This run uses the ASAP7 PDK with modified .lib files. The gates' delay, capacitance and power values were changed, so the results differ from those of the original ASAP7. The other PDK files (.lef, .gds, wire RC) are unchanged.

==> config.mk <==
export PLATFORM = asap7
export DESIGN_NAME = rgb_pwm_driver_flat
export DESIGN_NICKNAME = d
export VERILOG_FILES = /design/src/rtl/color_mixer_pkg.sv /design/src/rtl/rgb_pwm_driver_if.sv /design/src/rtl/pwm_channel.sv /design/src/rtl/rgb_pwm_driver.sv /design/src/flat_wrapper.sv
export SDC_FILE = /design/constraint.sdc
export NUM_CORES = 1
export LEC_CHECK = 0
export BUFFER_PORTS_ARGS = -buffer_cell BUFx2_ASAP7_75t_R
export CORE_MARGIN = 1.2
export CORE_UTILIZATION = 30
export CORNER = TC
export CTS_BUF_LIST = BUFx4_ASAP7_75t_R
export CTS_CLUSTER_SIZE = 10
export DETAILED_ROUTE_END_ITERATION = 10
export SLEW_MARGIN = 20
export SYNTH_ARGS = -nofsm -noshare
export SYNTH_HDL_FRONTEND = slang
export SYNTH_SLANG_ARGS = --single-unit
export TC_NLDM_LIB_FILES = /design/modified/asap7sc7p5t_AO_RVT_TT_nldm_211120.lib /design/modified/asap7sc7p5t_INVBUF_RVT_TT_nldm_220122.lib /design/modified/asap7sc7p5t_OA_RVT_TT_nldm_211120.lib /design/modified/asap7sc7p5t_SIMPLE_RVT_TT_nldm_211120.lib /design/modified/asap7sc7p5t_SEQ_RVT_TT_nldm_220123.lib
==> constraint.sdc <==
# times in ps, capacitances in fF
create_clock -name clk -period 325 [get_ports clk]
set_clock_uncertainty 20 [all_clocks]
set_input_delay 65 -clock clk [delete_from_list [all_inputs] [get_ports clk]]
set_output_delay 65 -clock clk [all_outputs]
set_load 3 [all_outputs]
==> src/rtl/color_mixer_pkg.sv <==
`default_nettype none
// ============================================================================
// Package  : color_mixer_pkg
// Brief    : Shared types and constants for the colour-mixer ADC and PWM sides.
// Revision : 1.0 - initial release
// ============================================================================
package color_mixer_pkg;

    localparam int DUTY_W = 8;

    localparam int NUM_CH = 3;
    localparam int CH_R   = 0;
    localparam int CH_G   = 1;
    localparam int CH_B   = 2;

    typedef enum logic [0:0] {
        IDLE    = 1'b0,
        PENDING = 1'b1
    } pend_state_t;

endpackage
`default_nettype wire

==> src/rtl/rgb_pwm_driver_if.sv <==
`default_nettype none
// ============================================================================
// Interface : rgb_pwm_driver_if
// Brief     : Load/ack handshake, duty inputs and PWM outputs of rgb_pwm_driver.
// Revision  : 1.0 - initial release
// ============================================================================
interface rgb_pwm_driver_if
    import color_mixer_pkg::*;
#(
    parameter int WIDTH = DUTY_W
);
    logic             load;
    logic [WIDTH-1:0] duty_r;
    logic [WIDTH-1:0] duty_g;
    logic [WIDTH-1:0] duty_b;
    logic             of_r;
    logic             of_g;
    logic             of_b;
    logic             load_ack;
    logic             period_start;
    logic             pwm_r;
    logic             pwm_g;
    logic             pwm_b;

    modport master (
        output load, duty_r, duty_g, duty_b, of_r, of_g, of_b,
        input  load_ack, period_start, pwm_r, pwm_g, pwm_b
    );

    modport slave (
        input  load, duty_r, duty_g, duty_b, of_r, of_g, of_b,
        output load_ack, period_start, pwm_r, pwm_g, pwm_b
    );
endinterface
`default_nettype wire

==> src/rtl/pwm_channel.sv <==
`default_nettype none
// ============================================================================
// Module   : pwm_channel
// Brief    : One colour channel: pending/active duty+overflow and registered compare.
// Revision : 1.0 - initial release
// ============================================================================
module pwm_channel #(
    parameter int WIDTH      = 8,
    parameter int ACTIVE_LOW = 0
) (
    input  wire logic             clk,
    input  wire logic             rst,
    input  wire logic             i_capture,
    input  wire logic             i_apply_in,
    input  wire logic             i_apply_pend,
    input  wire logic [WIDTH-1:0] i_duty,
    input  wire logic             i_of,
    input  wire logic [WIDTH-1:0] i_cnt,
    output logic                  o_pwm
);
    localparam logic c_POL = (ACTIVE_LOW != 0);

    logic [WIDTH-1:0] r_pend_duty;
    logic             r_pend_of;
    logic [WIDTH-1:0] r_act_duty;
    logic             r_act_of;
    logic             r_pwm;

    always_ff @(posedge clk) begin
        if (rst) begin
            r_pend_duty <= '0;
            r_pend_of   <= 1'b0;
            r_act_duty  <= '0;
            r_act_of    <= 1'b0;
            r_pwm       <= c_POL;
        end else begin
            if (i_capture) begin
                r_pend_duty <= i_duty;
                r_pend_of   <= i_of;
            end
            // Active set only changes on the boundary edge, when cnt returns to 0.
            if (i_apply_in) begin
                r_act_duty <= i_duty;
                r_act_of   <= i_of;
            end else if (i_apply_pend) begin
                r_act_duty <= r_pend_duty;
                r_act_of   <= r_pend_of;
            end
            r_pwm <= (r_act_of | (i_cnt < r_act_duty)) ^ c_POL;
        end
    end

    assign o_pwm = r_pwm;

endmodule
`default_nettype wire

==> src/rtl/rgb_pwm_driver.sv <==
`default_nettype none
// ============================================================================
// Module   : rgb_pwm_driver
// Brief    : Three-channel PWM LED driver with period-aligned double-buffered duties.
// Revision : 1.0 - initial release
// ============================================================================
module rgb_pwm_driver
    import color_mixer_pkg::*;
#(
    parameter int WIDTH      = DUTY_W,
    parameter int PRESCALE   = 4,
    parameter int ACTIVE_LOW = 0
) (
    input  wire logic        clk,
    input  wire logic        reset,
    rgb_pwm_driver_if.slave  bus
);
    localparam int              c_PW        = (PRESCALE > 1) ? $clog2(PRESCALE) : 1;
    localparam logic [c_PW-1:0] c_PRESC_MAX = c_PW'(PRESCALE - 1);

    logic [c_PW-1:0]  r_presc;
    logic [WIDTH-1:0] r_cnt;
    logic             w_tick;
    logic             w_boundary;

    pend_state_t      r_state;
    pend_state_t      w_state_nxt;
    logic             w_capture;
    logic             w_apply_in;
    logic             w_apply_pend;
    logic             w_ack_nxt;

    logic             r_load_ack;
    logic             r_period_start;
    logic             r_post_reset;

    logic [WIDTH-1:0] w_duty_in [NUM_CH];
    logic             w_of_in   [NUM_CH];
    logic             w_pwm     [NUM_CH];

    assign w_tick     = (r_presc == c_PRESC_MAX);
    assign w_boundary = w_tick && (r_cnt == '1);

    always_ff @(posedge clk) begin
        if (reset) begin
            r_presc <= '0;
            r_cnt   <= '0;
        end else if (w_tick) begin
            r_presc <= '0;
            r_cnt   <= r_cnt + 1'b1;
        end else begin
            r_presc <= r_presc + 1'b1;
        end
    end

    always_ff @(posedge clk) begin
        if (reset) begin
            r_state <= IDLE;
        end else begin
            r_state <= w_state_nxt;
        end
    end

    // A load coinciding with the boundary bypasses the pending buffer entirely.
    always_comb begin
        w_state_nxt  = r_state;
        w_capture    = 1'b0;
        w_apply_in   = 1'b0;
        w_apply_pend = 1'b0;
        w_ack_nxt    = 1'b0;
        if (w_boundary) begin
            w_state_nxt = IDLE;
            if (bus.load) begin
                w_apply_in = 1'b1;
                w_ack_nxt  = 1'b1;
            end else if (r_state == PENDING) begin
                w_apply_pend = 1'b1;
                w_ack_nxt    = 1'b1;
            end
        end else if (bus.load) begin
            w_capture   = 1'b1;
            w_state_nxt = PENDING;
        end
    end

    always_ff @(posedge clk) begin
        if (reset) begin
            r_load_ack     <= 1'b0;
            r_period_start <= 1'b0;
            r_post_reset   <= 1'b1;
        end else begin
            r_load_ack     <= w_ack_nxt;
            r_period_start <= w_boundary | r_post_reset;
            r_post_reset   <= 1'b0;
        end
    end

    assign w_duty_in[CH_R] = bus.duty_r;
    assign w_duty_in[CH_G] = bus.duty_g;
    assign w_duty_in[CH_B] = bus.duty_b;
    assign w_of_in[CH_R]   = bus.of_r;
    assign w_of_in[CH_G]   = bus.of_g;
    assign w_of_in[CH_B]   = bus.of_b;

    for (genvar gi = 0; gi < NUM_CH; gi++) begin : g_ch
        pwm_channel #(
            .WIDTH      (WIDTH),
            .ACTIVE_LOW (ACTIVE_LOW)
        ) u_ch (
            .clk          (clk),
            .rst          (reset),
            .i_capture    (w_capture),
            .i_apply_in   (w_apply_in),
            .i_apply_pend (w_apply_pend),
            .i_duty       (w_duty_in[gi]),
            .i_of         (w_of_in[gi]),
            .i_cnt        (r_cnt),
            .o_pwm        (w_pwm[gi])
        );
    end

    assign bus.load_ack     = r_load_ack;
    assign bus.period_start = r_period_start;
    assign bus.pwm_r        = w_pwm[CH_R];
    assign bus.pwm_g        = w_pwm[CH_G];
    assign bus.pwm_b        = w_pwm[CH_B];

endmodule
`default_nettype wire

==> src/flat_wrapper.sv <==
// flat-port wrapper written by rule: the top's interface ports become plain ports
module rgb_pwm_driver_flat import color_mixer_pkg::*;
#(
    parameter int WIDTH      = DUTY_W,
    parameter int PRESCALE   = 4,
    parameter int ACTIVE_LOW = 0
)
  (clk, reset, bus_load, bus_duty_r, bus_duty_g, bus_duty_b, bus_of_r, bus_of_g, bus_of_b, bus_load_ack, bus_period_start, bus_pwm_r, bus_pwm_g, bus_pwm_b);
  rgb_pwm_driver_if #(.WIDTH(WIDTH)) bus_i ();
  input  wire logic clk;
  input  wire logic reset;
  input wire logic [$bits(bus_i.load)-1:0] bus_load;
  input wire logic [$bits(bus_i.duty_r)-1:0] bus_duty_r;
  input wire logic [$bits(bus_i.duty_g)-1:0] bus_duty_g;
  input wire logic [$bits(bus_i.duty_b)-1:0] bus_duty_b;
  input wire logic [$bits(bus_i.of_r)-1:0] bus_of_r;
  input wire logic [$bits(bus_i.of_g)-1:0] bus_of_g;
  input wire logic [$bits(bus_i.of_b)-1:0] bus_of_b;
  output wire logic [$bits(bus_i.load_ack)-1:0] bus_load_ack;
  output wire logic [$bits(bus_i.period_start)-1:0] bus_period_start;
  output wire logic [$bits(bus_i.pwm_r)-1:0] bus_pwm_r;
  output wire logic [$bits(bus_i.pwm_g)-1:0] bus_pwm_g;
  output wire logic [$bits(bus_i.pwm_b)-1:0] bus_pwm_b;
  assign bus_i.load = bus_load;
  assign bus_i.duty_r = bus_duty_r;
  assign bus_i.duty_g = bus_duty_g;
  assign bus_i.duty_b = bus_duty_b;
  assign bus_i.of_r = bus_of_r;
  assign bus_i.of_g = bus_of_g;
  assign bus_i.of_b = bus_of_b;
  assign bus_load_ack = bus_i.load_ack;
  assign bus_period_start = bus_i.period_start;
  assign bus_pwm_r = bus_i.pwm_r;
  assign bus_pwm_g = bus_i.pwm_g;
  assign bus_pwm_b = bus_i.pwm_b;
  rgb_pwm_driver #(.WIDTH(WIDTH), .PRESCALE(PRESCALE), .ACTIVE_LOW(ACTIVE_LOW)) u_core (.clk(clk), .reset(reset), .bus(bus_i));
endmodule
==> asap7_excerpts/config.mk <==
# Excerpt of asap7/config.mk
# A value set with ?= is a default, which the design's own settings replace.
export DONT_USE_CELLS          = *x1p*_ASAP7* *xp*_ASAP7*
export DONT_USE_CELLS          += SDF* ICG*
export MIN_ROUTING_LAYER       ?= M2
export MIN_CLK_ROUTING_LAYER   ?= M4
export MAX_ROUTING_LAYER       ?= M7
==> asap7_excerpts/tech.lef <==
# Excerpt of asap7/lef/asap7_tech_1x_201209.lef
LAYER M2
  TYPE ROUTING ;
  DIRECTION HORIZONTAL ;
  WIDTH 0.018 ;
  PITCH 0.045 0.036 ;
END M2
LAYER M3
  TYPE ROUTING ;
  DIRECTION VERTICAL ;
  PITCH 0.036 ;
  WIDTH 0.018 ;
END M3
LAYER M4
  TYPE ROUTING ;
  DIRECTION HORIZONTAL ;
  PITCH 0.048 ;
  WIDTH 0.024 ;
END M4
LAYER M5
  TYPE ROUTING ;
  DIRECTION VERTICAL ;
  PITCH 0.048 ;
  WIDTH 0.024 ;
END M5
LAYER M6
  TYPE ROUTING ;
  DIRECTION HORIZONTAL ;
  PITCH 0.064 ;
  WIDTH 0.032 ;
END M6
LAYER M7
  TYPE ROUTING ;
  DIRECTION VERTICAL ;
  PITCH 0.064 ;
  WIDTH 0.032 ;
  TYPE ROUTING ;
  DIRECTION VERTICAL ;
END M7
# Excerpt of asap7/lef/asap7sc7p5t_28_R_1x_220121a.lef
SITE asap7sc7p5t
  CLASS CORE ;
  SIZE 0.054 BY 0.270 ;
END asap7sc7p5t
==> asap7_excerpts/setRC.tcl <==
# Excerpt of asap7/setRC.tcl
# kohm/um and fF/um, for estimates until the routed wires are extracted.
set_layer_rc -layer M2 -resistance 4.62311E-02 -capacitance 1.84542E-01
set_layer_rc -layer M3 -resistance 3.63251E-02 -capacitance 1.53955E-01
set_layer_rc -layer M4 -resistance 2.03083E-02 -capacitance 1.89434E-01
set_layer_rc -layer M5 -resistance 1.93005E-02 -capacitance 1.71593E-01
set_layer_rc -layer M6 -resistance 1.18619E-02 -capacitance 1.76146E-01
set_layer_rc -layer M7 -resistance 1.25311E-02 -capacitance 1.47030E-01
set_wire_rc -signal -resistance 3.23151E-02 -capacitance 1.73323E-01
set_wire_rc -clock -resistance 5.13971E-02 -capacitance 1.44549E-01
==> asap7_excerpts/modified/cells.lib <==
/* modified .lib: these are not the original PDK's values */
/* Excerpt of the modified library that the flow read. It holds, for a selection of cell families,
   the type with the most total area after synthesis (run 1). It also covers part of the worst setup
   path after layout (run 1). Some of that path's arcs have their delay table, with only the index
   points near the path's slews and loads. Where several tables fit an arc's edges, the slowest sets
   its delay; tables that set no delay on this path are left out. The other tables are samples, cut
   to their first index points. All files have the units and conditions of the first. Everything
   else is left out. */
/* /design/modified/asap7sc7p5t_AO_RVT_TT_nldm_211120.lib (modified) */
library (asap7sc7p5t_AO_RVT_TT_nldm_211120) {
  delay_model : table_lookup;
  capacitive_load_unit (1,ff);
  leakage_power_unit : "1pW";
  time_unit : "1ps";
  voltage_unit : "1V";
  input_threshold_pct_fall : 50;
  input_threshold_pct_rise : 50;
  nom_voltage : 0.7;
  output_threshold_pct_fall : 50;
  output_threshold_pct_rise : 50;
  slew_lower_threshold_pct_fall : 10;
  slew_lower_threshold_pct_rise : 10;
  slew_upper_threshold_pct_fall : 90;
  slew_upper_threshold_pct_rise : 90;
  lu_table_template (delay_template_7x7_x1) {
    variable_1 : input_net_transition;
    variable_2 : total_output_net_capacitance;
  }
  power_lut_template (power_template_7x7_x1) {
    variable_1 : input_transition_time;
    variable_2 : total_output_net_capacitance;
  }
  cell (AOI22x1_ASAP7_75t_R) {
    area : 0.1458;
    leakage_power () {
      value : 225.718;
    }
    pin (Y) {
      direction : output;
      function : "(!A1 * !B1) + (!A1 * !B2) + (!A2 * !B1) + (!A2 * !B2)";
      max_capacitance : 46.08;
      timing () {
        related_pin : "A1";
        timing_sense : negative_unate;
        timing_type : combinational;
        cell_rise (delay_template_7x7_x1) {
          index_1 ("5, 10");
          index_2 ("0.72, 1.44");
          values ( \
            "9.4104, 11.6876", \
            "10.639, 12.8608" \
          );
        }
      }
      internal_power () {
        related_pin : "B2";
        when : "(!A1 * !A2 * B1)";
        rise_power (power_template_7x7_x1) {
          index_1 ("5, 10, 20");
          index_2 ("0.72, 1.44, 2.88");
          values ( \
            "0.426683, 0.430709, 0.434321", \
            "0.418473, 0.423455, 0.428696", \
            "0.411249, 0.415417, 0.420751" \
          );
        }
      }
    }
    pin (A1) {
      direction : input;
      capacitance : 0.846288;
      rise_capacitance : 0.846288;
      fall_capacitance : 0.832415;
    }
    pin (A2) {
      direction : input;
      capacitance : 0.952321;
      rise_capacitance : 0.952274;
      fall_capacitance : 0.952321;
    }
    pin (B1) {
      direction : input;
      capacitance : 0.772189;
      rise_capacitance : 0.772189;
      fall_capacitance : 0.771444;
    }
    pin (B2) {
      direction : input;
      capacitance : 0.885867;
      rise_capacitance : 0.874799;
      fall_capacitance : 0.885867;
    }
  }
}
/* /design/modified/asap7sc7p5t_INVBUF_RVT_TT_nldm_220122.lib (modified) */
library (asap7sc7p5t_INVBUF_RVT_TT_nldm_211120) {
  lu_table_template (delay_template_7x7_x1) {
    variable_1 : input_net_transition;
    variable_2 : total_output_net_capacitance;
  }
  cell (BUFx6f_ASAP7_75t_R) {
    area : 0.1458;
    leakage_power () {
      value : 392.901;
    }
    pin (Y) {
      direction : output;
      function : "A";
      max_capacitance : 184.32;
      timing () {
        related_pin : "A";
        timing_sense : positive_unate;
        timing_type : combinational;
        cell_rise (delay_template_7x7_x1) {
          index_1 ("40, 80, 160");
          index_2 ("11.52, 23.04, 46.08, 92.16");
          values ( \
            "26.1269, 32.7496, 45.5949, 71.2171", \
            "31.9269, 38.5582, 51.4345, 77.0106", \
            "39.7454, 46.3987, 59.2139, 84.8343" \
          );
        }
      }
    }
    pin (A) {
      direction : input;
      capacitance : 1.35924;
      rise_capacitance : 1.35791;
      fall_capacitance : 1.35924;
    }
  }
  cell (INVx1_ASAP7_75t_R) {
    area : 0.04374;
    leakage_power () {
      value : 52.6936;
    }
    pin (Y) {
      direction : output;
      function : "!A";
      max_capacitance : 46.08;
      timing () {
        related_pin : "A";
        timing_sense : negative_unate;
        timing_type : combinational;
        cell_rise (delay_template_7x7_x1) {
          index_1 ("5, 10, 20");
          index_2 ("0.72, 1.44");
          values ( \
            "7.04529, 10.0381", \
            "8.87335, 11.8482", \
            "11.8251, 15.574" \
          );
        }
      }
    }
    pin (A) {
      direction : input;
      capacitance : 0.576533;
      rise_capacitance : 0.576533;
      fall_capacitance : 0.576272;
    }
  }
}
/* /design/modified/asap7sc7p5t_OA_RVT_TT_nldm_211120.lib (modified) */
library (asap7sc7p5t_OA_RVT_TT_nldm_211120) {
  lu_table_template (delay_template_7x7_x1) {
    variable_1 : input_net_transition;
    variable_2 : total_output_net_capacitance;
  }
  power_lut_template (power_template_7x7_x1) {
    variable_1 : input_transition_time;
    variable_2 : total_output_net_capacitance;
  }
  cell (OA211x2_ASAP7_75t_R) {
    area : 0.11664;
    leakage_power () {
      value : 263.02;
    }
    pin (Y) {
      direction : output;
      function : "(A1 * B * C) + (A2 * B * C)";
      max_capacitance : 92.16;
      timing () {
        related_pin : "B";
        timing_sense : positive_unate;
        timing_type : combinational;
        when : "(A1 * A2 * C)";
        cell_fall (delay_template_7x7_x1) {
          index_1 ("5, 10");
          index_2 ("1.44, 2.88, 5.76");
          values ( \
            "37.8972, 42.227, 49.1694", \
            "39.7822, 44.1483, 51.0498" \
          );
        }
      }
      internal_power () {
        related_pin : "C";
        when : "(!A1 * A2 * B)";
        rise_power (power_template_7x7_x1) {
          index_1 ("5, 10, 20");
          index_2 ("1.44, 2.88, 5.76");
          values ( \
            "0.277326, 0.286435, 0.298074", \
            "0.274421, 0.283735, 0.296174", \
            "0.272352, 0.280952, 0.292643" \
          );
        }
      }
    }
    pin (A1) {
      direction : input;
      capacitance : 0.536901;
      rise_capacitance : 0.531435;
      fall_capacitance : 0.536901;
    }
    pin (A2) {
      direction : input;
      capacitance : 0.568599;
      rise_capacitance : 0.568316;
      fall_capacitance : 0.568599;
    }
    pin (B) {
      direction : input;
      capacitance : 0.433193;
      rise_capacitance : 0.433193;
      fall_capacitance : 0.426304;
    }
    pin (C) {
      direction : input;
      capacitance : 0.444899;
      rise_capacitance : 0.444899;
      fall_capacitance : 0.435442;
    }
  }
}
/* /design/modified/asap7sc7p5t_SIMPLE_RVT_TT_nldm_211120.lib (modified) */
library (asap7sc7p5t_SIMPLE_RVT_TT_nldm_211120) {
  lu_table_template (delay_template_7x7_x1) {
    variable_1 : input_net_transition;
    variable_2 : total_output_net_capacitance;
  }
  cell (AND2x2_ASAP7_75t_R) {
    area : 0.08748;
    leakage_power () {
      value : 157.275;
    }
    pin (Y) {
      direction : output;
      function : "(A * B)";
      max_capacitance : 92.16;
      timing () {
        related_pin : "A";
        timing_sense : positive_unate;
        timing_type : combinational;
        cell_rise (delay_template_7x7_x1) {
          index_1 ("5, 10, 20");
          index_2 ("1.44, 2.88");
          values ( \
            "19.033, 22.5426", \
            "20.2194, 23.7184", \
            "22.4805, 25.9736" \
          );
        }
      }
    }
    pin (A) {
      direction : input;
      capacitance : 0.555825;
      rise_capacitance : 0.555825;
      fall_capacitance : 0.540618;
    }
    pin (B) {
      direction : input;
      capacitance : 0.60527;
      rise_capacitance : 0.604929;
      fall_capacitance : 0.60527;
    }
  }
  cell (MAJx2_ASAP7_75t_R) {
    area : 0.13122;
    leakage_power () {
      value : 359.853;
    }
    pin (Y) {
      direction : output;
      function : "(A * B) + (A * C) + (B * C)";
      max_capacitance : 92.16;
      timing () {
        related_pin : "A";
        timing_sense : positive_unate;
        timing_type : combinational;
        cell_rise (delay_template_7x7_x1) {
          index_1 ("5, 10");
          index_2 ("1.44, 2.88, 5.76");
          values ( \
            "14.3923, 16.9462, 21.2824", \
            "15.372, 17.9208, 22.2569" \
          );
        }
      }
    }
    pin (A) {
      direction : input;
      capacitance : 0.466142;
      rise_capacitance : 0.465858;
      fall_capacitance : 0.466142;
    }
    pin (B) {
      direction : input;
      capacitance : 0.879614;
      rise_capacitance : 0.872641;
      fall_capacitance : 0.879614;
    }
    pin (C) {
      direction : input;
      capacitance : 0.748028;
      rise_capacitance : 0.748028;
      fall_capacitance : 0.747379;
    }
  }
  cell (NAND2x1_ASAP7_75t_R) {
    area : 0.08748;
    leakage_power () {
      value : 152.363;
    }
    pin (Y) {
      direction : output;
      function : "(!A) + (!B)";
      max_capacitance : 46.08;
      timing () {
        related_pin : "B";
        timing_sense : negative_unate;
        timing_type : combinational;
        cell_fall (delay_template_7x7_x1) {
          index_1 ("20, 40, 80");
          index_2 ("0.72, 1.44");
          values ( \
            "6.94674, 8.91398", \
            "8.77452, 11.4915", \
            "10.8671, 14.5438" \
          );
        }
      }
    }
    pin (A) {
      direction : input;
      capacitance : 0.891165;
      rise_capacitance : 0.891165;
      fall_capacitance : 0.858574;
    }
    pin (B) {
      direction : input;
      capacitance : 0.891298;
      rise_capacitance : 0.889959;
      fall_capacitance : 0.891298;
    }
  }
  cell (NOR2x1_ASAP7_75t_R) {
    area : 0.08748;
    leakage_power () {
      value : 138.686;
    }
    pin (Y) {
      direction : output;
      function : "(!A * !B)";
      max_capacitance : 46.08;
      timing () {
        related_pin : "A";
        timing_sense : negative_unate;
        timing_type : combinational;
        cell_rise (delay_template_7x7_x1) {
          index_1 ("5, 10");
          index_2 ("0.72, 1.44");
          values ( \
            "5.60268, 7.29635", \
            "6.51035, 8.2174" \
          );
        }
      }
    }
    pin (A) {
      direction : input;
      capacitance : 0.75102;
      rise_capacitance : 0.722807;
      fall_capacitance : 0.75102;
    }
    pin (B) {
      direction : input;
      capacitance : 0.762885;
      rise_capacitance : 0.762885;
      fall_capacitance : 0.761033;
    }
  }
  cell (OR4x1_ASAP7_75t_R) {
    area : 0.10206;
    leakage_power () {
      value : 110.145;
    }
    pin (Y) {
      direction : output;
      function : "(A) + (B) + (C) + (D)";
      max_capacitance : 46.08;
      timing () {
        related_pin : "D";
        timing_sense : positive_unate;
        timing_type : combinational;
        cell_fall (delay_template_7x7_x1) {
          index_1 ("20, 40");
          index_2 ("1.44, 2.88, 5.76, 11.52");
          values ( \
            "41.883, 48.2163, 58.8198, 77.7408", \
            "45.1473, 51.4485, 62.0487, 80.965" \
          );
        }
      }
    }
    pin (A) {
      direction : input;
      capacitance : 0.470978;
      rise_capacitance : 0.470978;
      fall_capacitance : 0.468073;
    }
    pin (B) {
      direction : input;
      capacitance : 0.435965;
      rise_capacitance : 0.427448;
      fall_capacitance : 0.435965;
    }
    pin (C) {
      direction : input;
      capacitance : 0.432744;
      rise_capacitance : 0.424253;
      fall_capacitance : 0.432744;
    }
    pin (D) {
      direction : input;
      capacitance : 0.448113;
      rise_capacitance : 0.438286;
      fall_capacitance : 0.448113;
    }
  }
  cell (XNOR2x2_ASAP7_75t_R) {
    area : 0.16038;
    leakage_power () {
      value : 366.632;
    }
    pin (Y) {
      direction : output;
      function : "(A * B) + (!A * !B)";
      max_capacitance : 92.16;
      timing () {
        related_pin : "A";
        timing_sense : positive_unate;
        timing_type : combinational;
        when : "B";
        cell_rise (delay_template_7x7_x1) {
          index_1 ("5, 10");
          index_2 ("1.44, 2.88");
          values ( \
            "21.8972, 25.5927", \
            "23.0518, 26.7467" \
          );
        }
      }
    }
    pin (A) {
      direction : input;
      capacitance : 0.739218;
      rise_capacitance : 0.735979;
      fall_capacitance : 0.739218;
    }
    pin (B) {
      direction : input;
      capacitance : 0.714664;
      rise_capacitance : 0.714664;
      fall_capacitance : 0.635185;
    }
  }
}
/* /design/modified/asap7sc7p5t_SEQ_RVT_TT_nldm_220123.lib (modified) */
library (asap7sc7p5t_SEQ_RVT_TT_nldm_220123) {
  lu_table_template (delay_template_7x7) {
    variable_1 : input_net_transition;
    variable_2 : total_output_net_capacitance;
  }
  power_lut_template (passive_power_template_7x1) {
    variable_1 : input_transition_time;
  }
  cell (DFFHQNx1_ASAP7_75t_R) {
    area : 0.2916;
    leakage_power () {
      value : 248.116;
    }
    pin (QN) {
      direction : output;
      function : "IQN";
      max_capacitance : 46.08;
      timing () {
        related_pin : "CLK";
        timing_sense : non_unate;
        timing_type : rising_edge;
        cell_fall (delay_template_7x7) {
          index_1 ("5, 10, 20");
          index_2 ("1.44, 2.88, 5.76");
          values ( \
            "33.4152, 38.9036, 47.105", \
            "34.5619, 40.0508, 48.2525", \
            "36.722, 42.2098, 50.4135" \
          );
        }
      }
    }
    pin (CLK) {
      direction : input;
      capacitance : 0.488978;
      rise_capacitance : 0.488701;
      fall_capacitance : 0.488978;
      internal_power () {
        when : "(!D * !QN)";
        fall_power (passive_power_template_7x1) {
          index_1 ("5, 10");
          values ( \
            "0.648436, 0.644558" \
          );
        }
      }
    }
    pin (D) {
      direction : input;
      capacitance : 0.575587;
      rise_capacitance : 0.575587;
      fall_capacitance : 0.572377;
    }
    ff (IQN,IQNN) {
      clocked_on : "CLK";
      next_state : "!D";
    }
  }
}
# results with the modified .lib
======== Word-level counts from Yosys, hierarchy flattened ========
Cells that the tools add are included.
storage, ports and cells
  logic and storage cells ................. 58
  output and inout port bits .............. 5
  input port bits ......................... 30
  register bits after elaboration ......... 71
cells by class
  bitwise logic cells ..................... 5
  magnitude comparators ................... 3
  eq/ne operators ......................... 2
  mux-type cells .......................... 20
  add/subtract/negate cells ............... 2
  reductions and logical operators ........ 5
operator list
  operator                                                       number
  8-bit two-way mux                                              6
  8-bit less-than comparator                                     3
  1-bit two-way mux                                              14
  8-bit by 1-bit adder with 8-bit output, second input constant  1
  8-bit equality test, second input constant                     1
  2-bit OR reduction                                             3
  1-bit bitwise OR                                               4
  2-bit by 1-bit adder with 2-bit output, second input constant  1
  2-bit equality test, second input constant                     1
  2-bit nonzero test                                             1
  1-bit logical AND                                              1
  1-bit inverter                                                 1

======== Longest topological paths before layout ========
Gate-level depths: netlist (run 1).
  word-level depth ........................ 5
  depth in mapped cells ................... 9
  mapped depth without buffers ............ 5

======== By module ========
From an unflattened synthesis (run 1), not the netlist that was laid out.
second synthesis, totals
  cell total of the unflattened synthesis .. 427
  area total of the unflattened synthesis .. 54.588 sq um
modules (own cells, without submodules)
  module          area each (sq um)  sequential area each (sq um)  times used  cells each
  pwm_channel     15.294             5.540                         3           121
  rgb_pwm_driver  8.704              4.082                         1           64

======== Least setup slack after synthesis (run 1) ========
OpenSTA, ideal clock, no wires.
  path kind ............................... register to register
  start ................................... register u_core.r_cnt[0]
  end ..................................... register u_core.g_ch[2].u_ch.r_act_duty[3]
  path slack .............................. 45.9 ps
  period minus slack after synthesis ...... 279.1 ps
  buffers on the path ..................... 4
  data arrival time ....................... 252.4 ps
  data required time ...................... 298.3 ps
  stages on the path, launching flop included .. 10
  cells stage by stage .................... DFFHQNx1 -> OR4x1 -> OR4x1 -> BUFx3 -> OR2x2 -> BUFx6f -> BUFx12f -> AOI22x1 -> AO22x2 -> BUFx6f
on the way
  word-level cells in the longest chain between the ends .. 4
  elaborated cells on any way between the ends .. 6
  classes of those cells .................. 1 x eq/ne; 3 x mux; 2 x reduce/logical
ends and longest elaborated chain
  item                                                     RTL line              source
  from (decl)                                              rgb_pwm_driver.sv:22  logic [WIDTH-1:0] r_cnt;
  from (signal assigned)                                   rgb_pwm_driver.sv:50  r_cnt <= r_cnt + 1'b1;
  8-bit equality test (*)                                  rgb_pwm_driver.sv:42  assign w_boundary = w_tick && (r_cnt == '1);
  1-bit logical AND (*)                                    rgb_pwm_driver.sv:42
  1-bit two-way mux                                        rgb_pwm_driver.sv:71  if (w_boundary) begin
  8-bit two-way mux or 2-bit nonzero test (tied branches)  -
  to (signal assigned)                                     pwm_channel.sv:43     r_act_duty <= i_duty;
  to (signal assigned)                                     pwm_channel.sv:46     r_act_duty <= r_pend_duty;
  to (decl)                                                pwm_channel.sv:25     logic [WIDTH-1:0] r_act_duty;
Every way passes the cells marked *; elsewhere a longest branch is shown, timed or not.
A chain may end at the register's enable or synchronous reset.

======== Worst setup path after layout (run 1) ========
  start ................................... register u_core.r_presc[1]
  end ..................................... register u_core.g_ch[1].u_ch.r_pend_duty[0]
on the way
  word-level cells in the longest chain between the ends .. 3
ends and longest elaborated chain
  item                    RTL line              source
  from (decl)             rgb_pwm_driver.sv:21  logic [c_PW-1:0] r_presc;
  from (signal assigned)  rgb_pwm_driver.sv:52  r_presc <= r_presc + 1'b1;
  2-bit equality test     rgb_pwm_driver.sv:41  assign w_tick = (r_presc == c_PRESC_MAX);
  1-bit logical AND       rgb_pwm_driver.sv:42
  1-bit two-way mux       rgb_pwm_driver.sv:71
  to (signal assigned)    pwm_channel.sv:38     r_pend_duty <= i_duty;
  to (decl)               pwm_channel.sv:23     logic [WIDTH-1:0] r_pend_duty;
No other way between the ends.

======== Use of the excerpt's cells after synthesis (run 1) ========
cells by type
  library cell      number  total area (sq um)
  DFFHQNx1          71      20.704
  AOI22x1           31      4.520
  OA211x2           31      3.616
  BUFx6f            23      3.353
  INVx1             69      3.018
  NAND2x1           32      2.799
  AND2x2            8       0.700
  XNOR2x2           3       0.481
  MAJx2             3       0.394
  OR4x1             3       0.306
  NOR2x1            3       0.262
  other types (23)  94      11.314
  all cells         371     51.467

======== Slew, load and delay along the final worst setup path (run 1) ========
Loads are pin plus wire capacitance. Wire resistance can move a delay away from a plain table lookup.
start of the path
  path kind ............................... register to register
  clock arrival at the launching flip-flop .. 51.9 ps
arcs
  library cell  arc        edge in and out  input wire delay (ps)  slew at the input (ps)  output load (fF)  arc delay (ps)
  DFFHQNx1      CLK -> QN  rise -> fall     0.0                    19.5                    3.13              42.8
  OR4x1         D -> Y     fall -> fall     0.2                    24.5                    4.18              53.5
  OR4x1         C -> Y     fall -> fall     0.5                    37.6                    5.06              58.8
  NAND2x2       B -> Y     fall -> rise     0.4                    43.5                    13.60             30.9
  BUFx6f        A -> Y     rise -> rise     0.9                    48.9                    23.43             29.3
  NAND2x1       B -> Y     rise -> fall     9.3                    45.7                    0.59              8.5
  OA211x2       B -> Y     fall -> fall     0.1                    9.8                     0.62              37.2
end of the path
  data arrival time ....................... 324.4 ps
  data required time ...................... 352.8 ps
  path slack .............................. 28.4 ps

# results with the modified .lib
==> flow_summary_export.csv, run 1 <==
group,metric,value,unit
outcome,status,"completed",
clocking,hold_buffers,0,
global_routing,grt_usage,4.53,%
min_path,hold_path_class,"primary input to flop",
yosys,synth_top_area_share,40.2,%
timing,drv_slew,0,
power,p_int,0.000417,W
clocking,cts_sinks,71,
global_routing,grt_pass1_vias,2815,
yosys,synth_area,51.5,µm²
critical_path,worstSetupStartpointType,"flop",
power,ir_worst_vdd,2210,µV
global_routing,grt_use_m3,7.54,%
yosys,yosysSeqAreaShare,40.2,%
drt,vias,3064,
floorplan,start_util,31.2,%
yosys,avgSynthCellArea,0.139,µm²
timing,fin_tns_setup,0,ps
drt,wl_per_cell,1.84,µm
power,cellPowerDensity,10100,mW/mm²
clocking,clk_latency,52,ps
power,clockPowerShare,33.0,%
clocking,numCtsBuffers,9,
cells_and_area,nFillCells,742,
cells_and_area,final_area,53.3,µm²
yosys,ys_top_cells_by_area,"DFFHQNx1, AOI22x1, OA211x2, BUFx6f, INVx1",
placement,place_area,51.9,µm²
floorplan,core,165,µm²
drt,drc,0,
timing,slew_headroom,71.6,%
power,p_seq_share,57.1,%
global_routing,grt_busiest_layer,"M2",
run,drv_cap,0,
floorplan,rows,47,
yosys,synth_common_cells,"DFFHQNx1, INVx1, NAND2x1",
drt,ant_nets,0,
timing,finalSetupViolCount,0,
placement,post-dp-hpwl,643,µm
yosys,yosys.area.top_type,"DFFHQNx1",
clocking,cts_setup_buffers,0,
timing,hold_violations,0,
cells_and_area,area_growth,3.54,%
power,power_leakage,57.2,nW
global_routing,grt_pass1_wl,1420,µm
timing,worst_slack,28.4,ps
power,swShare,22.5,%
timing,post-route-period-util,91.3,%
global_routing,use_m4,1.62,%
clocking,path_clk_slew,20,ps
yosys,post-synth-top-count-cell,"DFFHQNx1",
floorplan,design.die.area,240,µm²
floorplan,dieWidth,15.5,µm
power,p_comb_share,9.9,%
cells_and_area,num-nets-final,408,
clocking,cts_tree,"built",
critical_path,critical_path.max_fanout,28,
drt,drt_iter0_markers,84,
timing,max_freq,3.37,GHz
global_routing,grt_max_degree,29,
yosys,synth_cell_types,34,
clocking,cts-root-buf,"BUFx4",
global_routing,gr-total-overflow,0,
clocking,cts_max_path_buffers,2,
yosys,yosys_warnings,1,
critical_path,crit_required,353,ps
cells_and_area,drive_above_1_share,36.1,%
floorplan,die_y,15.5,µm
yosys,synth_cells,371,
timing,min_period,297,ps
critical_path,cp-end-kind,"flop",
power,power,0.000538,W
drt,totalWireLength,874,µm
critical_path,crit_arrival,324,ps
timing,whs,4.47,ps
clocking,ctsResizeCount,0,
timing,worst_pin_slew,91.0,ps
global_routing,grtUsagem2,11.5,%
drt,drt_pass1_iterations,4,
yosys,syn_nets,401,
yosys,ys.flop_type,"DFFHQNx1",
placement,gp_congestion,0.582,
yosys,synth_async_sr_flop_share,0,%
placement,numPortBuffers,34,
placement,pre_cts_ws,35.5,ps
cells_and_area,antenna_cells,0,
timing,rsz0062_at_grt,"no",
critical_path,critical_path_class,"flop to flop",
yosys,ys_ff_latch,71,
drt,detail_route.vias_per_cell,6.44,
floorplan,io_pins,35,
power,p_sw,0.000121,W
clocking,ctsHtreeMaxLevel,3,
==> stage by stage <==
stage | util (%) | cells
floorplan | - | 371
global placement | 31.5 | 461
detailed placement | 31.5 | 461
CTS | 32.3 | 476
global route | 32.3 | 476
finish | 32.3 | 476
==> routing by layer <==
layer / part of all wire (%) / up-vias / wire length (µm)
M1: - / 1261 / -
M2: 47 / 1658 / 414
M3: 43 / 121 / 375
M4: 6.2 / 24 / 54
M5: 3.3 / 0 / 29
M6: 0 / 0 / 0
M7: 0 / - / 0
==> power groups by stage <==
stage / Sequential (W) / Combinational [W] / Clock [W]
after global routing: 0.000307 / 0.0000560 / 0.000189
after global placement: 0.000318 / 0.0000528 / 0
after CTS: 0.000307 / 0.0000534 / 0.000181
after floorplan: 0.000318 / 0.0000413 / 0
after detailed placement: 0.000318 / 0.0000533 / 0
final: 0.000307 / 0.0000530 / 0.000177
==> sequential cells by signal, indices dropped and copies added, names as in the netlist, 2 cells and up <==
signal and cells:
u_core.g_ch.u_ch.r_act_duty 24, u_core.g_ch.u_ch.r_pend_duty 24, u_core.r_cnt 8, u_core.g_ch.u_ch.o_pwm 3
u_core.g_ch.u_ch.r_act_of 3, u_core.g_ch.u_ch.r_pend_of 3, u_core.r_presc 2
==> cells by family after synthesis <==
kind of cell             share of synthesized area [%]
adder cells (fa/ha/maj)                          0.765
flip-flops                                        40.2
XOR/XNOR                                          1.25
AND/OR/NAND/NOR                                   10.5
buffers and inverters                             16.8
AO/OA/AOI/OAI                                     30.5
==> layout make-up <==
class	instances	area, µm²	area share [%]
clock inverter	6	0.423	0.793
multi-input combinational	184	22.1	41.5
inverter	69	3.02	5.66
tap	94	2.74	5.14
sequential	71	20.7	38.9
timing repair buffer	43	3.38	6.35
clock buffer	9	0.919	1.72
==> worst max-delay path: stages (launching register included) <==
cell and delay, ps:
DFFHQNx1 43, OR4x1 53, OR4x1 59, NAND2x2 31
BUFx6f 29, NAND2x1 9, OA211x2 37
==> cells in the final DEF (no fill, tap or decap), types with 4 or more instances in the layout <==
master	synthesis	layout
AND2x2	8	8
AND3x1	5	5
AO21x1	5	5
AO22x1	13	13
AO22x2	20	20
AOI22x1	31	31
BUFx2	11	34
BUFx3	11	7
BUFx4	0	9
DFFHQNx1	71	71
INVx1	69	70
NAND2x1	32	32
OA211x2	31	31
OA21x2	4	4
OAI21x1	5	5
==> path summary, 6_finish.rpt <==
kind         slack (ps)  depth (start not counted)                                         endpoint                          from
max reg2reg          28                          6  u_core.g_ch[1].u_ch.r_pend_duty[0]$_SDFFE_PP0P_  u_core.r_presc[1]$_SDFF_PP0_
max                  28                          6  u_core.g_ch[1].u_ch.r_pend_duty[0]$_SDFFE_PP0P_  u_core.r_presc[1]$_SDFF_PP0_
min                   4                          1                      u_core.r_post_reset$_DFF_P_                         reset
min reg2reg          11                          1               u_core.bus.period_start$_SDFF_PP0_   u_core.r_post_reset$_DFF_P_
Note: power is estimated with default switching activity, not from simulation.
==> run 2: changes to the inputs <==
--- a/config.mk
+++ b/config.mk
@@ -12,6 +12,7 @@
 export CTS_BUF_LIST = BUFx4_ASAP7_75t_R
 export CTS_CLUSTER_SIZE = 10
 export DETAILED_ROUTE_END_ITERATION = 10
+export MAX_ROUTING_LAYER = M5
 export SLEW_MARGIN = 20
 export SYNTH_ARGS = -nofsm -noshare
 export SYNTH_HDL_FRONTEND = slang
# results with the modified .lib
==> flow_summary_export.csv, run 2 (synthesized netlist as in run 1, its figures left out) <==
group,metric,value,unit
outcome,status,"completed",
global_routing,grt_usage,5.87,%
power,power_leakage,57.2,nW
placement,numPortBuffers,34,
timing,fin_tns_setup,0,ps
run,drv_cap,0,
power,cellPowerDensity,10100,mW/mm²
clocking,cts_tree,"built",
critical_path,worstSetupStartpointType,"flop",
clocking,numCtsBuffers,9,
timing,finalSetupViolCount,0,
critical_path,critical_path.max_fanout,28,
floorplan,design.die.area,240,µm²
drt,vias,3140,
global_routing,grt_pass1_wl,1400,µm
timing,drv_slew,0,
floorplan,io_pins,35,
floorplan,core,165,µm²
drt,drt_iter0_markers,106,
floorplan,dieWidth,15.5,µm
drt,drc,0,
cells_and_area,top_regs,"u_core.g_ch.u_ch.r_act_duty x24, u_core.g_ch.u_ch.r_pend_duty x24, u_core.r_cnt x8",
clocking,hold_buffers,0,
drt,drt_pass1_iterations,4,
cells_and_area,nFillCells,748,
floorplan,rows,47,
timing,worst_pin_slew,93.2,ps
drt,totalWireLength,887,µm
cells_and_area,num-nets-final,408,
timing,rsz0062_at_grt,"no",
critical_path,critical_path_class,"flop to flop",
timing,max_freq,3.36,GHz
clocking,clk_latency,53,ps
drt,ant_nets,0,
timing,min_period,298,ps
clocking,path_clk_slew,18,ps
critical_path,crit_arrival,326,ps
clocking,ctsResizeCount,0,
critical_path,crit_required,353,ps
clocking,ctsHtreeMaxLevel,3,
clocking,cts_setup_buffers,0,
cells_and_area,drive_above_1_share,36.1,%
power,ir_worst_vdd,2260,µV
drt,wl_per_cell,1.86,µm
power,power,0.000538,W
cells_and_area,final_common_cell,"DFFHQNx1",
global_routing,grt_max_degree,29,
clocking,cts_sinks,71,
global_routing,gr-total-overflow,0,
cells_and_area,most-common-layout-cells,"DFFHQNx1, INVx1, BUFx2, NAND2x1",
cells_and_area,area_growth,3.54,%
clocking,cts-root-buf,"BUFx4",
floorplan,die_y,15.5,µm
timing,slew_headroom,70.9,%
global_routing,grt_pass1_vias,2902,
cells_and_area,antenna_cells,0,
timing,hold_violations,0,
drt,detail_route.vias_per_cell,6.60,
placement,gp_congestion,0.634,
clocking,cts_max_path_buffers,2,
timing,post-route-period-util,91.7,%
min_path,hold_path_class,"primary input to flop",
placement,post-dp-hpwl,644,µm
floorplan,start_util,31.2,%
critical_path,cp-end-kind,"flop",
==> run 2: cell counts in the layout (fill, tap and decap cells not counted) <==
Identical to the previous run, type by type.
==> run 2: power breakdown <==
part | switching (W) | internal [W] | total, W
combinational | 0.0000217 | 0.0000315 | 0.0000532
sequential | 0.00000638 | 0.000301 | 0.000307
clock | 0.0000936 | 0.0000843 | 0.000178
total | 0.000122 | 0.000417 | 0.000538
==> run 2: final timing paths <==
check	startpoint	to	slack (ps)	cells after the start
worst max-delay path	u_core.r_presc[1]$_SDFF_PP0_	u_core.g_ch[2].u_ch.r_pend_duty[1]$_SDFFE_PP0P_	27	6
worst min-delay path	reset	u_core.r_post_reset$_DFF_P_	4	1
worst min register to register	u_core.r_post_reset$_DFF_P_	u_core.bus.period_start$_SDFF_PP0_	11	1
worst max register to register	u_core.r_presc[1]$_SDFF_PP0_	u_core.g_ch[2].u_ch.r_pend_duty[1]$_SDFFE_PP0P_	27	6
==> run 2: worst max-delay path, cell delays in order, from the launching register on <==
cell      delay, ps
DFFHQNx1         42
OR4x1            54
OR4x1            59
NAND2x2          31
BUFx6f           30
NAND2x1           9
OA211x2          38
==> run 2: layout make-up <==
class	instances	area, µm²	share of cell area, %
multi-input cells	184	22.1	41.5
flip-flops and latches	71	20.7	38.9
repair buffers	43	3.38	6.35
inverters	69	3.02	5.66
well taps	94	2.74	5.14
clock buffers	9	0.919	1.72
clock inverters	6	0.423	0.793
==> run 2: layer usage <==
metal | wire (µm) | track usage [%] | vias to the layer above
M1 | - | - | 1261
M2 | 420 | 11.0 | 1727
M3 | 393 | 8.04 | 117
M4 | 42 | 1.39 | 35
M5 | 31 | 1.77 | 0
M6 | 0 | - | 0
M7 | 0 | - | -
==> run 2: metrics by stage <==
stage,util (%),area (µm²),setup WS (ps),cells,hold WS [ps]
2_1_floorplan,-,51.5,45.9,371,10.2
3_3_place_gp,31.5,51.9,39.1,461,12.7
3_5_place_dp,31.5,51.9,33.7,461,11.2
4_1_cts,32.3,53.3,30.2,476,2.35
5_1_grt,32.3,53.3,20.0,476,1.07
6_report,32.3,53.3,27.0,476,3.65
==> run 3: changes to the inputs <==
--- a/config.mk
+++ b/config.mk
@@ -13,6 +13,7 @@
 export CTS_CLUSTER_SIZE = 10
 export DETAILED_ROUTE_END_ITERATION = 10
 export MAX_ROUTING_LAYER = M5
+export REMOVE_ABC_BUFFERS = 1
 export SLEW_MARGIN = 20
 export SYNTH_ARGS = -nofsm -noshare
 export SYNTH_HDL_FRONTEND = slang
# results with the modified .lib
==> flow_summary_export.csv, run 3 (synthesized netlist as in run 1, its figures left out) <==
group,metric,value,unit
outcome,status,"completed",
timing,slew_headroom,68.7,%
placement,gp_congestion,0.586,
floorplan,core,165,µm²
placement,pre_cts_ws,34.0,ps
drt,detail_route.vias_per_cell,6.41,
drt,drt_pass1_iterations,2,
clocking,cts-root-buf,"BUFx4",
cells_and_area,antenna_cells,0,
critical_path,crit_top_cell,"OR4x1",
floorplan,design.die.area,240,µm²
drt,ant_nets,0,
power,power_leakage,56.5,nW
drt,drc,0,
timing,fin_tns_setup,0,ps
cells_and_area,fin_cells,473,
cells_and_area,drive_above_1_share,35.9,%
floorplan,rows,47,
power,power,0.000537,W
global_routing,gr-total-overflow,0,
critical_path,cpMaxStageDelayCell,"OR4x1",
global_routing,grt_pass1_vias,2920,
clocking,cts_setup_buffers,0,
critical_path,path_cells,"OR4x1, OR4x1, NAND2x2, BUFx3, OA211x2",
timing,hold_violations,0,
clocking,numCtsBuffers,9,
global_routing,grt_max_degree,42,
clocking,cts_max_path_buffers,2,
clocking,cts_tree,"built",
floorplan,io_pins,35,
run,drv_cap,0,
cells_and_area,top_regs,"u_core.g_ch.u_ch.r_act_duty x24, u_core.g_ch.u_ch.r_pend_duty x24, u_core.r_cnt x8",
clocking,path_clk_slew,19,ps
timing,drv_slew,0,
floorplan,dieWidth,15.5,µm
critical_path,worstSetupStartpointType,"flop",
timing,post-route-period-util,90.8,%
critical_path,critical_path_class,"flop to flop",
timing,finalSetupViolCount,0,
critical_path,critical_path.max_fanout,26,
critical_path,crit_buf_inv,1,
critical_path,cp-end-kind,"flop",
global_routing,grt_pass1_wl,1420,µm
clocking,cts_sinks,71,
drt,totalWireLength,843,µm
timing,rsz0062_at_grt,"no",
drt,drt_iter0_markers,79,
cells_and_area,nFillCells,803,
drt,wl_per_cell,1.78,µm
timing,min_period,295,ps
cells_and_area,final_common_cell,"DFFHQNx1",
power,cellPowerDensity,10100,mW/mm²
clocking,hold_buffers,0,
clocking,clk_latency,52,ps
floorplan,start_util,31.2,%
critical_path,crit_required,348,ps
cells_and_area,num-nets-final,404,
drt,vias,3031,
cells_and_area,most-common-layout-cells,"DFFHQNx1, INVx1, BUFx2, NAND2x1",
timing,worst_pin_slew,100,ps
placement,dp.cells,457,
min_path,hold_path_class,"primary input to flop",
clocking,ctsResizeCount,0,
critical_path,worst_path_largest_cell_delay,60,ps
clocking,ctsHtreeMaxLevel,3,
cells_and_area,area_growth,2.92,%
critical_path,crit_arrival,318,ps
critical_path,crit_family,"simple AND/OR/NAND/NOR gates",
placement,numPortBuffers,34,
placement,post-dp-hpwl,597,µm
global_routing,grt_usage,5.89,%
timing,worst_slack,29.9,ps
power,ir_worst_vdd,2350,µV
floorplan,die_y,15.5,µm
timing,max_freq,3.39,GHz
run 3: report_power, final:
part / switching (W) / internal [W]
clock network: 0.0000932 / 0.0000843
registers: 0.00000669 / 0.000301
logic: 0.0000208 / 0.0000309
run 3: cell type report:
class | count | area (µm²) | area share (%)
Clock buffer | 9 | 0.919 | 1.73
Timing Repair Buffer | 39 | 3.03 | 5.73
Tap cell | 94 | 2.74 | 5.17
Multi-Input combinational cell | 184 | 22.1 | 41.7
Inverter | 69 | 3.02 | 5.70
Sequential cell | 71 | 20.7 | 39.1
Clock inverter | 7 | 0.452 | 0.853
run 3: through the flow:
step | util [%] | hold slack, ps | instance area [µm²]
floorplan | - | 10.2 | 45.8
global placement | 31.2 | 13.3 | 51.6
detailed placement | 31.2 | 12.2 | 51.6
CTS | 32.1 | 2.45 | 53.0
global route | 32.1 | 1.19 | 53.0
finish | 32.1 | 4.19 | 53.0
run 3: worst paths after layout:
path / start / to / slack [ps] / cells after the start
worst min register to register: u_core.r_post_reset$_DFF_P_ / u_core.bus.period_start$_SDFF_PP0_ / 10 / 1
worst min-delay path: reset / u_core.r_post_reset$_DFF_P_ / 4 / 1
worst max register to register: u_core.r_cnt[0]$_SDFFE_PP0P_ / u_core.g_ch[2].u_ch.r_pend_duty[4]$_SDFFE_PP0P_ / 30 / 5
worst max-delay path: u_core.r_cnt[0]$_SDFFE_PP0P_ / u_core.g_ch[2].u_ch.r_pend_duty[4]$_SDFFE_PP0P_ / 30 / 5
run 3: worst reg2reg max path, stage by stage (launching register included):
cell and delay (ps):
DFFHQNx1 47, OR4x1 54, OR4x1 60, NAND2x2 13, BUFx3 31, OA211x2 60
run 3: per-layer routing:
metal / vias up / track usage, % / wire length (µm)
M3: 103 / 7.75 / 364
M4: 24 / 1.75 / 47
M7: - / - / 0
M1: 1254 / - / -
M2: 1650 / 11.1 / 393
M6: 0 / - / 0
M5: 0 / 1.73 / 36
